$ cat src/rtl/uart_pkg.sv
// rtl/uart_pkg.sv - shared UART register map, status layout, FSM states and baud divider
package uart_pkg;

    localparam logic [1:0] UART_RX_DATA = 2'd0;
    localparam logic [1:0] UART_RX_STAT = 2'd1;
    localparam logic [1:0] UART_RX_CTRL = 2'd2;

    localparam int STAT_NOT_EMPTY = 0;
    localparam int STAT_FULL      = 1;
    localparam int STAT_FRAME_ERR = 2;
    localparam int STAT_OVERRUN   = 3;

    // Control writes clear a flag by writing 1 to the flag's own status bit position.
    localparam int CTRL_CLR_FRAME_ERR = STAT_FRAME_ERR;
    localparam int CTRL_CLR_OVERRUN   = STAT_OVERRUN;

    typedef enum logic [1:0] {
        RX_IDLE  = 2'd0,
        RX_START = 2'd1,
        RX_DATA  = 2'd2,
        RX_STOP  = 2'd3
    } rx_state_t;

    function automatic int uart_div(input int clk_hz, input int baud);
        return clk_hz / baud;
    endfunction

endpackage

$ cat src/rtl/rx_fifo.sv
// rtl/rx_fifo.sv - synchronous FIFO, power-of-two depth, extra pointer bit for full/empty
module rx_fifo #(
    parameter int WIDTH = 8,
    parameter int DEPTH = 8
) (
    input  logic             clk,
    input  logic             rst_n,
    input  logic             push,
    input  logic [WIDTH-1:0] push_data,
    input  logic             pop,
    output logic [WIDTH-1:0] pop_data,
    output logic             full,
    output logic             empty
);

    localparam int AW = $clog2(DEPTH);

    logic [WIDTH-1:0] mem [DEPTH];
    logic [AW:0]      wp_q;
    logic [AW:0]      rp_q;
    logic             do_push;
    logic             do_pop;

    assign empty    = (wp_q == rp_q);
    assign full     = (wp_q[AW] != rp_q[AW]) && (wp_q[AW-1:0] == rp_q[AW-1:0]);
    assign pop_data = mem[rp_q[AW-1:0]];

    // A pop frees the slot in the same cycle, so a push into a full FIFO is accepted then.
    assign do_push = push && (!full || pop);
    assign do_pop  = pop && !empty;

    always_ff @(posedge clk or negedge rst_n) begin
        if (!rst_n) begin
            wp_q <= '0;
            rp_q <= '0;
        end else begin
            if (do_push) wp_q <= wp_q + 1'b1;
            if (do_pop)  rp_q <= rp_q + 1'b1;
        end
    end

    always_ff @(posedge clk) begin
        if (do_push) mem[wp_q[AW-1:0]] <= push_data;
    end

endmodule

$ cat src/rtl/uart_rx.sv
// rtl/uart_rx.sv - bus-attached 8N1 UART receiver with receive FIFO and sticky error flags
module uart_rx
    import uart_pkg::*;
#(
    parameter int CLK_HZ     = 12000000,
    parameter int BAUD       = 115200,
    parameter int FIFO_DEPTH = 8
) (
    input  logic       clk,
    input  logic       rst_n,
    input  logic [1:0] addr,
    input  logic       rd_en,
    output logic [7:0] rd_data,
    output logic       rd_valid,
    input  logic       wr_en,
    input  logic [7:0] wr_data,
    input  logic       rx
);

    localparam int DIV = uart_div(CLK_HZ, BAUD);
    localparam int CW  = $clog2(DIV);
    localparam logic [CW-1:0] HALF_M1 = CW'(DIV / 2 - 1);
    localparam logic [CW-1:0] FULL_M1 = CW'(DIV - 1);

    logic [1:0]    sync_q;
    logic          rxs;
    rx_state_t     state_q, state_d;
    logic [CW-1:0] cnt_q, cnt_d;
    logic [2:0]    idx_q, idx_d;
    logic [7:0]    shreg_q, shreg_d;
    logic          push;
    logic          frame_set;
    logic          overrun_set;
    logic          overrun_q;
    logic          frame_err_q;
    logic          pop_req;
    logic          clr_write;
    logic [7:0]    head;
    logic          full;
    logic          empty;
    logic [7:0]    status;
    logic [7:0]    rd_mux;
    logic [7:0]    rd_data_q;
    logic          rd_valid_q;
    logic          unused_wr_bits;

    always_ff @(posedge clk or negedge rst_n) begin
        if (!rst_n) sync_q <= 2'b11;
        else        sync_q <= {sync_q[0], rx};
    end
    assign rxs = sync_q[1];

    always_ff @(posedge clk or negedge rst_n) begin
        if (!rst_n) begin
            state_q <= RX_IDLE;
            cnt_q   <= '0;
            idx_q   <= '0;
            shreg_q <= '0;
        end else begin
            state_q <= state_d;
            cnt_q   <= cnt_d;
            idx_q   <= idx_d;
            shreg_q <= shreg_d;
        end
    end

    // Start bit is checked at half a bit, then every DIV cycles lands mid-bit.
    always_comb begin
        state_d   = state_q;
        cnt_d     = cnt_q;
        idx_d     = idx_q;
        shreg_d   = shreg_q;
        push      = 1'b0;
        frame_set = 1'b0;
        case (state_q)
            RX_IDLE: begin
                if (!rxs) begin
                    state_d = RX_START;
                    cnt_d   = '0;
                end
            end
            RX_START: begin
                if (cnt_q == HALF_M1) begin
                    cnt_d = '0;
                    if (!rxs) begin
                        state_d = RX_DATA;
                        idx_d   = '0;
                    end else begin
                        state_d = RX_IDLE;
                    end
                end else begin
                    cnt_d = cnt_q + 1'b1;
                end
            end
            RX_DATA: begin
                if (cnt_q == FULL_M1) begin
                    shreg_d = {rxs, shreg_q[7:1]};
                    cnt_d   = '0;
                    if (idx_q == 3'd7) state_d = RX_STOP;
                    else               idx_d   = idx_q + 1'b1;
                end else begin
                    cnt_d = cnt_q + 1'b1;
                end
            end
            RX_STOP: begin
                if (cnt_q == FULL_M1) begin
                    cnt_d   = '0;
                    state_d = RX_IDLE;
                    if (rxs) push      = 1'b1;
                    else     frame_set = 1'b1;
                end else begin
                    cnt_d = cnt_q + 1'b1;
                end
            end
            default: state_d = RX_IDLE;
        endcase
    end

    assign pop_req     = rd_en && (addr == UART_RX_DATA);
    assign overrun_set = push && full && !pop_req;
    assign clr_write   = wr_en && (addr == UART_RX_CTRL);

    rx_fifo #(
        .WIDTH (8),
        .DEPTH (FIFO_DEPTH)
    ) u_fifo (
        .clk       (clk),
        .rst_n     (rst_n),
        .push      (push),
        .push_data (shreg_q),
        .pop       (pop_req),
        .pop_data  (head),
        .full      (full),
        .empty     (empty)
    );

    // A set in the same cycle as a clear leaves the flag raised.
    always_ff @(posedge clk or negedge rst_n) begin
        if (!rst_n) begin
            overrun_q   <= 1'b0;
            frame_err_q <= 1'b0;
        end else begin
            if (overrun_set)
                overrun_q <= 1'b1;
            else if (clr_write && wr_data[CTRL_CLR_OVERRUN])
                overrun_q <= 1'b0;
            if (frame_set)
                frame_err_q <= 1'b1;
            else if (clr_write && wr_data[CTRL_CLR_FRAME_ERR])
                frame_err_q <= 1'b0;
        end
    end

    assign unused_wr_bits = ^{wr_data[7:4], wr_data[1:0]};

    always_comb begin
        status                 = '0;
        status[STAT_NOT_EMPTY] = !empty;
        status[STAT_FULL]      = full;
        status[STAT_FRAME_ERR] = frame_err_q;
        status[STAT_OVERRUN]   = overrun_q;
    end

    always_comb begin
        rd_mux = '0;
        case (addr)
            UART_RX_DATA: rd_mux = empty ? 8'h00 : head;
            UART_RX_STAT: rd_mux = status;
            default:      rd_mux = '0;
        endcase
    end

    always_ff @(posedge clk or negedge rst_n) begin
        if (!rst_n) begin
            rd_data_q  <= '0;
            rd_valid_q <= 1'b0;
        end else begin
            rd_valid_q <= rd_en;
            if (rd_en) rd_data_q <= rd_mux;
        end
    end

    assign rd_data  = rd_data_q;
    assign rd_valid = rd_valid_q;

endmodule

$ cat config.mk
export PLATFORM = ihp-sg13g2
export DESIGN_NAME = uart_rx
export DESIGN_NICKNAME = d
export VERILOG_FILES = /design/src/rtl/uart_pkg.sv /design/src/rtl/rx_fifo.sv /design/src/rtl/uart_rx.sv
export SDC_FILE = /design/constraint.sdc
export NUM_CORES = 1
export LEC_CHECK = 0
export ABC_AREA = 0
export ABC_CLOCK_PERIOD_IN_PS = 1600
export CAP_MARGIN = 20
export CORE_MARGIN = 20
export CORE_UTILIZATION = 56
export DETAILED_ROUTE_END_ITERATION = 10
export DONT_BUFFER_PORTS = 1
export PLACE_DENSITY = 0.78
export SKIP_CTS_REPAIR_TIMING = 1
export SKIP_LAST_GASP = 1
export SLEW_MARGIN = 20
export SYNTH_ARGS = -nofsm -noshare
export SYNTH_HDL_FRONTEND = slang
export SYNTH_HIERARCHICAL = 1
export SYNTH_SLANG_ARGS = --single-unit
$ cat constraint.sdc
create_clock -name clk -period 1.6 [get_ports clk]
set_input_delay 0.32 -clock clk [delete_from_list [all_inputs] [get_ports clk]]
set_output_delay 0.32 -clock clk [all_outputs]
set_load 0.03 [all_outputs]
Yosys cells after proc, flatten, opt, wreduce, memory -nomap -nowiden
Memories as Yosys holds them, arrays and structs flattened. Cells that the tools add are included. Widths: inputs -> output; s select.

Register bits: 41. Latch bits: 0. RAM bits: 64. ROM bits: 0. Bits of input ports: 15. Output and inout bits: 9. Word-level logic and storage cells: 86. Memories: 1.

Add/subtract/negate cells: 4. $mul: 0. Div/mod/pow operators: 0. Magnitude comparators: 0. Equal/unequal tests: 18. Shift-type cells: 0. Mux-type cells: 30. Bitwise logic cells: 0. Reduce and logical (&&, ||, !) cells: 22.

Memories: u_fifo.mem (depth 8, width 8, rd ports 1, clocked after Yosys merged registers in 0, write ports 1, line rx_fifo.sv:18) `logic [WIDTH-1:0] mem [DEPTH];`.

Operators with widths (count): $mux 7 (3); $pmux 7 s3 (1); $pmux 8 s2 (1); $ne 2x2->1 const B (7); $mux 1 (12); $mux 2 (6); $mux 3 (4); $reduce_and 5->1 (2); $logic_and 1x1->1 (9); $add 4x1->4 const B (2); $mux 8 (1); $pmux 2 s4 (1); $add 7x1->7 const B (1); $eq 7x6->1 const B (1); $eq 7x7->1 const B (1); $eq 2x2->1 const B (3); $pmux 3 s2 (1); $reduce_bool 2->1 (3); $eq 2x1->1 const B (2); $eq 4x4->1 (1); $logic_not 2->1 (2); $add 3x1->3 const B (1); $eq 3x3->1 (1); $eq 3x3->1 const B (1); 5 further kinds (7).

Longest topological paths before layout
Gate-level depths: netlist of the first run.

Word-level depth: 7. Gate-level depth with buffers: 9. Depth with buffers taken out: 8.

Cells and area by module
Netlist of the first run, hierarchy kept.

Modules (own cells, without submodules): rx_fifo (instances 1, cells each 221, area an instance 6125.4 um^2, sequential area each 3527.2 um^2); uart_rx (instances 1, cells each 158, area an instance 2895.6 um^2, sequential area each 1616.6 um^2).

Worst setup path before layout of the first run
OpenSTA, ideal clock, no wires.

Path kind: reg-to-reg. Start: reg cnt_q[4]. End: mem u_fifo.mem[1][1]. Library setup time: 122 ps. Arrival: 1409 ps. Data required time: 1478 ps. Path slack: 69 ps. Cell stages (with the launch flop): 10. Buffers on the path: 1. Clock period less this slack: 1531 ps. Cells stage by stage: dfrbpq_1 -> nand2b_1 -> nor3_1 -> nand4_1 -> inv_1 -> nor2b_1 -> nor2b_1 -> and3_1 -> buf_8 -> mux2_1.

Cells in the longest elaborated chain, start to end: 6.

RTL lines: start, declared (line uart_rx.sv:28) `logic [CW-1:0] cnt_q, cnt_d;`; start signal, assigned (line uart_rx.sv:61) `cnt_q <= cnt_d;`; $eq 7x7->1 (line uart_rx.sv:106) `if (cnt_q == FULL_M1) begin`; $mux 1 (line uart_rx.sv:106); $mux 1 (line uart_rx.sv:75) `case (state_q)`; via push (line uart_rx.sv:31) `logic push;`; $logic_and 1x1->1 (line rx_fifo.sv:29) `assign do_push = push && (!full || pop);`; $mux 1 (line rx_fifo.sv:43) `if (do_push) mem[wp_q[AW-1:0]] <= push_data;`; $mux 1 (implied by the code) (line rx_fifo.sv:43); end, declared (line rx_fifo.sv:18).

The timed path passes the listed nets, and every way through them passes these cells.

Worst setup path in the final report of the first run
Start: reg u_fifo.wp_q[1]. End: mem u_fifo.mem[6][2].

Cells in the longest elaborated chain, start to end: 7.

RTL lines: start, declared (line rx_fifo.sv:19) `logic [AW:0] wp_q;`; start signal, assigned (line rx_fifo.sv:37) `if (do_push) wp_q <= wp_q + 1'b1;`; $eq 3x3->1 (line rx_fifo.sv:25) `assign full = (wp_q[AW] != rp_q[AW]) && (wp_q[AW-1:0] == rp_q[AW-1:0]);`; $logic_and 1x1->1 (line rx_fifo.sv:25); $logic_not 1->1 (line rx_fifo.sv:29); $logic_or 1x1->1 (line rx_fifo.sv:29); $logic_and 1x1->1 (line rx_fifo.sv:29); $mux 1 (line rx_fifo.sv:43); $mux 1 (implied by the code) (line rx_fifo.sv:43).

Several ways; a longest one is shown, not always the timed one.

==> summary by stage, run 1 <==
Outcome
The run finished, with violations left. The final reports fail on max-fanout violations.

Job
Across the run, the number of max-cap violations was 0.

Clock tree
The CTS tree is done. After clock tree synthesis, the clock-pin slew on the worst setup and hold paths is 0.04 ns. The number of buffers inserted during clock tree synthesis is 17. The maximum level of the CTS H-tree is 4. The maximum clock insertion buffer count is 2. The clock drives 105 sinks. The cell chosen for the clock root is sg13g2_buf_4. At the later pin of the worst-skew pair, clock insertion delay measures 0.33 ns.

Timing
The hold violation count in the final report was 0. The number of pins with negative max-slew slack in the final report is 0. The final critical path takes up roughly 94% of the cycle. The worst clock skew is 0.00439 ns.

Setup violations remaining at the end of the flow were counted as 0. The final critical-path required period is 1.51 ns. Setup repair after global routing could not meet its margin everywhere. Headroom to the max-slew limit came out at 87.9%. For this run, the top clock speed supported by timing is around 0.66 GHz. The actual transition at the worst max-transition pin is 0.302 ns. The max-fanout violation count is 1.

Critical path
The critical path class is reg2reg. The source of the worst register-to-register timing path is u_fifo/wp_q[1]. The endpoint identified for the worst register-to-register timing path is u_fifo/mem[6][2]. The critical path capture point type is a register. The kind of launch point of the worst setup path is a register. The worst reg-to-reg setup slack is 0.09 ns. Data on the critical path arrives at its endpoint at 1.72 ns. The number of cells traversed by the worst register-to-register path is 5. Of all nets on the critical path, the largest fanout is 8. The data required time at the worst endpoint is 1.82 ns.

Die
The total area inside the core boundary comes to 15300 um2. The effective utilization at floorplan is approximately 60%. 24 I/O pins were placed.

From bottom edge to top edge, the die measures 167 um. The floorplan has 32 rows. The die covers 27900 um2.

The number of tap cells added at floorplan is 0. The overall die width is 167 um.

Global routing
The global-route total usage across every layer is 6.60%. The Metal4 global-route usage is 0%. The number of global-route vias before repair is 3275. Metal2 is the most crowded layer.

The maximum number of pins on one net before global-route repair is 42. The initial antenna violation count is 0. In the global route stage, Metal2 resource usage came out at 16.3%.

The global-route congestion overflow total is 0. The first global-routing pass estimated 21300 um of wire. The global routing usage on Metal3 is 10.7%.

Yosys
The combined area of all synthesized cells is 9020 um2. The cell count after synthesis is 379. A synthesized cell averages 23.8 um2.

The share of the Yosys chip area taken by registers is a little under three fifths. Yosys attributes the largest share of cell area to sg13g2_dfrbpq_1 57%, sg13g2_mux2_1 16%, sg13g2_mux4_1 6.8%. Yosys printed 4 warnings. Synthesis inferred roughly 110 register bits. The count of distinct cell types in the synthesized netlist is 35.

The fraction of post-synthesis cell area in the top cell type by area is around 57%. The cell accounting for the most synthesized area is sg13g2_dfrbpq_1.

Worst hold path
For hold timing, the worst endpoint is sync_q[0]. The path class of the tightest hold or removal check is in2reg. The worst hold path stage count is 1. In this run the most critical hold path is launched from rx.

Route
The routed via count divided by cell count is 6.28. Summed over all nets, wire length on Metal4 after detailed routing comes to 241 um. For this run, design rule violations remaining after detail routing come to 0. The first-pass iteration count of the detailed router is 4. The count of nets left with antenna violations once routing finished came out at 0. The Metal3 layer wire length in the routed design is slightly above 6000 um. Across all layers, the routed design uses 3100 vias.

The routed wire length per instance is 27.2 um. In the final routing, the length of wire on Metal2 measures 7090 um. The final layout contains routed wiring with a total length of about 13000 um. The detailed router finished its first iteration with 141 violations.

Place
The number of placed instances, taps included is 466. Port buffering added 0 buffers. At the end of routability-driven placement, the weighted congestion stood at between 0.4 and 0.5.

Once detailed placement completed, the half-perimeter wirelength came to between 9000 and 10000 um.

Pwr
The worst IR drop on VDD is 0.00878 V. The power per standard cell area is between 600 and 700 nW/um2. The analysis attributes to cell leakage a power of 387 nW.

Overall power consumption after layout is estimated at 6.40 mW.

Layout
The final layout net count is 504. The fraction of layout cells with a size suffix above 1 is 7.29%. The final standard cell count with taps included and fillers excluded is 494.

The area growth from synthesis to layout is 11.8%. The repair_antennas step left the layout with diodes totalling 0.
-- kinds of logic (layout without fill, tap and decap cells) --
| group | after synthesis | in the layout | synth area share [%] |
|---|---|---|---|
| AOI/OAI and AO/OA | 39 | 39 | 4.40 |
| xor gates and xnor gates | 16 | 16 | 2.57 |
| buffers and inverters | 31 | 83 | 3.36 |
| DFF | 105 | 105 | 57.0 |
| muxes | 96 | 96 | 22.8 |
| other | 1 | 64 | 0.0805 |
| and+or+nand+nor | 91 | 91 | 9.71 |
-- Yosys cell counts --
cell               n
sg13g2_dfrbpq_1  105
sg13g2_mux2_1     80
sg13g2_nand3_1    19
sg13g2_o21ai_1    19
sg13g2_mux4_1     16
sg13g2_nand4_1    13
sg13g2_nor2_1     13
sg13g2_xnor2_1    13
sg13g2_inv_1      11
sg13g2_nand2_1     8
sg13g2_nor2b_1     8
sg13g2_a21oi_1     7
sg13g2_buf_1       7
sg13g2_nand2b_1    7
sg13g2_nor3_1      7
sg13g2_buf_2       6
sg13g2_a21o_1      5
sg13g2_a22oi_1     5
sg13g2_buf_8       4
sg13g2_buf_4       3
sg13g2_nand3b_1    3
sg13g2_xor2_1      3
sg13g2_a221oi_1    2
sg13g2_nor2b_2     2
sg13g2_nor3_2      2
sg13g2_nor4_1      2
sg13g2_a21oi_2     1
sg13g2_and2_1      1
sg13g2_and3_1      1
sg13g2_and3_2      1
sg13g2_and4_1      1
sg13g2_nor4_2      1
sg13g2_or2_1       1
sg13g2_or3_1       1
sg13g2_tiehi       1
-- worst max-delay path by stage --
stage | start | end | slack (ns)
final | u_fifo/wp_q[1] | u_fifo/mem[6][2] | 0.09
after global routing | u_fifo/wp_q[1] | u_fifo/mem[6][2] | -0.02
after CTS | cnt_q[2] | u_fifo/mem[4][3] | -0.04
after detailed placement | cnt_q[2] | u_fifo/mem[4][3] | -0.02
after global placement | cnt_q[2] | u_fifo/mem[5][1] | 0.0007
after floorplan | cnt_q[4] | u_fifo/mem[1][1] | 0.07
-- state kept, by name, indices dropped and copies added, names as in the netlist --
| name | flops |
|---|---|
| u_fifo/mem | 64 |
| rd_data | 8 |
| shreg_q | 8 |
| cnt_q | 7 |
| u_fifo/rp_q | 4 |
| u_fifo/wp_q | 4 |
| idx_q | 3 |
| state_q | 2 |
| sync_q | 2 |
| frame_err_q | 1 |
| overrun_q | 1 |
| rd_valid | 1 |
-- power by group --
part	internal, mW	switching, mW
Combinational	0.678	0.499
Clock	0.767	0.605
Sequential	3.75	0.100
Total	5.19	1.20
-- cell type report --
| class | count | area [um2] |
|---|---|---|
| Fill cell | 692 | 5240 |
| Sequential cell | 105 | 5140 |
| Multi-Input combinational cell | 242 | 3580 |
| Tie cell | 64 | 464 |
| Timing Repair Buffer | 48 | 412 |
| Clock buffer | 17 | 392 |
| Inverter | 11 | 59.9 |
| Clock inverter | 7 | 38.1 |
-- placed cells by master (no fill, tap or decap), drive strengths merged, types with 5 or more instances in the layout --
master / Yosys / layout
nor2b: 10 / 10
nor3: 9 / 9
buf: 20 / 64
inv: 11 / 18
nand2b: 7 / 7
tiehi: 1 / 64
o21ai: 19 / 19
mux2: 80 / 80
nand3: 19 / 19
dfrbpq: 105 / 105
xnor2: 13 / 13
nand4: 13 / 13
mux4: 16 / 16
nand2: 8 / 8
a21oi: 8 / 8
a22oi: 5 / 5
nor2: 13 / 13
a21o: 5 / 5
-- layer usage --
metal | part of all wire (%) | vias up
Metal1 | - | 1644
Metal2 | 53 | 1415
Metal3 | 45 | 39
Metal4 | 1.8 | 2
Metal5 | 0.14 | -
-- per-stage QoR --
step	hold WS (ns)	setup WS [ns]	util, %	instance area [um2]	TNS [ns]
floorplan	0.184	0.0686	-	9480	0
finish	0.0340	0.0942	65.8	10100	0
CTS	0.00242	-0.0432	65.3	10000	-0.295
global placement	0.184	0.000692	62.5	9580	0
global route	0.0000192	-0.0199	65.8	10100	-0.125
detailed placement	0.185	-0.0195	62.5	9580	-0.0530
-- worst max-delay path, stage by stage, from the launching register on --
cell	delay, ns
sg13g2_dfrbpq_1	0.27
sg13g2_xnor2_1	0.22
sg13g2_nand4_1	0.33
sg13g2_nand4_1	0.16
sg13g2_buf_1	0.22
sg13g2_mux2_1	0.20
No activity file was read; power rests on OpenSTA's default activity.
==> run 2, diff against run 1 <==
Settings changed: SETUP_SLACK_MARGIN set to 0.2.
==> summary by stage, run 2 (synthesis gave the netlist of run 1 again) <==
Clock tree
The H-tree was split into 4 levels. The clock net sink count is 105. TritonCTS built the clock tree. The source-to-sink clock delay at the later pin of the worst-skew pair is ~0.34 ns. The clock-pin slew on the worst setup and hold paths is 0.04 ns.

The maximum clock insertion buffer count is 2. The number of buffers inserted during clock tree synthesis is 17. The cell chosen for the clock root is sg13g2_buf_4.

Place
The post-place setup slack is -0.0336 ns. The HPWL after detailed placement is 9640 um. The instance area at placement is 9620 um2. The routability-driven placement congestion ratio is 0.495. Input and output buffers added on the ports amount to 0. The number of placed instances, taps included is 464.

Outcome
The flow ran to the end, but the final reports show violations. The checks that failed: max-fanout violations.

Timing
Clock skew on the completed layout was measured at 0.00759 ns. The tightest hold path in the finished design has a slack of between 0.05 and 0.06 ns. The hold violation count in the final report is 0.

The total negative setup slack is 0 ns. The number of pins with negative max-slew slack in the final report is 0. The worst slew margin relative to its limit is between 80 and 90%. The max-fanout violation count is 1. The count of final setup violators is 0.

At the pin with the least slew margin, the transition time is 0.319 ns. Timing would allow up to 0.642 GHz. Setup repair after global routing could not meet its margin everywhere. The setup slack of the critical path after layout is 0.0420 ns. Dividing the final minimum period by the clock period gives 97.4%.

The clock period could shrink to 1.56 ns.

Route
In this run the remaining antenna-violating nets after routing total 0. The Metal3 layer wire length in the routed design is 6290 um. The wire length reported by the detailed router is 13900 um. The final route contains between 3000 and 4000 vias. The wire length the detailed router placed on Metal2 is between 7000 and 8000 um.

The residual DRC count is 0. The uppermost signal routing layer after detailed routing is Metal4. The detailed router's first-iteration violation count is 148. The amount of wire on Metal4 after detailed routing is 177 um. For this run, the detailed router's first-pass iteration total came to 4. Dividing the detail-routed wire length by the instance count gives 27.3 um. Using the TritonRoute via totals, the vias-per-cell ratio works out to 6.22.

Layout
The final layout net count is slightly above 500. For this run, the share of the core covered by cells in the final layout is 67.2%. The fraction of layout cells with a size suffix above 1 is 10.2%. The post-route cell area is 10300 um2. The antenna diode instance count is 0. From synthesis to final layout, the design area changed by 14.2%. The finished layout holds ~510 standard cells, fillers aside. In the layout the commonest cells are 99 x sg13g2_dfrbpq_1, 80 x sg13g2_mux2_1, 64 x sg13g2_tiehi. The number of flip-flops under the largest register name is 64. Leaving out fill and tap cells, the most frequent cell in the layout is sg13g2_dfrbpq_1.

Global routing
The total overflow left after global routing is 0. The first global-routing pass estimated between 20000 and 25000 um of wire. The initial antenna violation count is 0. The number of global-route vias before repair came to ~3200.

The maximum number of pins on one net before global-route repair is 42. The global-route total usage across every layer is 6.67%.

Worst hold path
In this run the worst hold path is classified as in2reg. The startpoint identified for the worst hold timing path is rd_en.

Die
For this configuration, the core starts out at a cell density of 58.9%. The core region is 15300 um2. 24 I/O pins were placed. The y dimension of the die is 167 um. The floorplan step defined a die boundary enclosing 27900 um2. The number of tap cells added at floorplan is 0. The die is 167 um wide. After floorplanning, the core was divided into 32 placement rows.

Critical path
Along the worst path, the maximum fanout reaches 5. STA puts the critical path data arrival time at 1.78 ns. Traced cell by cell, the critical path runs through nand3_1 > nor3_2 > nand4_1 > buf_2 > inv_4 > nor2b_2 > buf_1 > nand4_1 > buf_2 > mux2_1. The worst reg-to-reg setup slack is 0.04 ns.

The critical path runs through a total of 10 cells. For this run, the slowest stage of the critical path takes about 0.2 ns. The critical path contains buffers and inverters numbering 4 combined. The beginning of the critical path is cnt_q[2]. STA classifies the critical path startpoint as a register.

The source of the worst register-to-register timing path is cnt_q[2]. The critical path endpoint is u_fifo/mem[3][4]. The end of the worst register-to-register path is u_fifo/mem[3][4].

STA classifies the critical path endpoint as a register. The slowest stage cell on the critical path is sg13g2_dfrbpq_2. Measured in cells, the most critical reg-to-reg path has a length of 10. The family with the most delay on the worst path is simple AND/OR/NAND/NOR gates.

The critical path class is reg2reg. The data required time at the worst endpoint is around 1.8 ns.

Pwr
The switching share of power is 19.5%. The analysis attributes to net switching a power of approximately 1.3 mW. Power spread over the standard cell area amounts to 638 nW/um2.

The proportion of power drawn by flip-flops and latches is 58.8%. The worst-case IR drop observed on VDD is 0.0122 V. Cell internal power was estimated by the tool at 5.29 mW. The share of total power dissipated in combinational logic is a little under a fifth. The power share of the clock group is 22.5%.

The overall power of the completed layout is 6.57 mW. In this run the static leakage power is around 380 nW.

Job
The tool flagged a number of max-cap violations equal to 0.
==> run 2: metal layers <==
metal / up-vias / global-route usage, %
Metal1: 1669 / -
Metal2: 1440 / 16.1
Metal3: 70 / 11.1
Metal4: 0 / 0
Metal5: - / 0
==> run 2: area by class of cell <==
cell class	count	area, um2
sequential	105	5150
fill	667	5020
multi-input combinational	242	3590
timing repair buffer	57	543
tie	64	464
clock buffer	25	450
inverter	11	65.3
clock inverter	7	38.1
==> run 2: worst min path at each step <==
stage,endpoint,cells after the start
finish,rd_data[2],1
global route,rd_data[1],1
CTS,rd_valid,0
detailed placement,sync_q[1],0
global placement,sync_q[1],0
floorplan,sync_q[1],0
==> run 2: power groups by stage <==
stage	combinational, mW	sequential [mW]	clock [mW]
floorplan	0.992	3.89	0
finish	1.23	3.86	1.48
global route	1.30	3.88	1.59
global placement	1.13	3.91	0
CTS	1.15	3.87	1.50
detailed placement	1.15	3.91	0
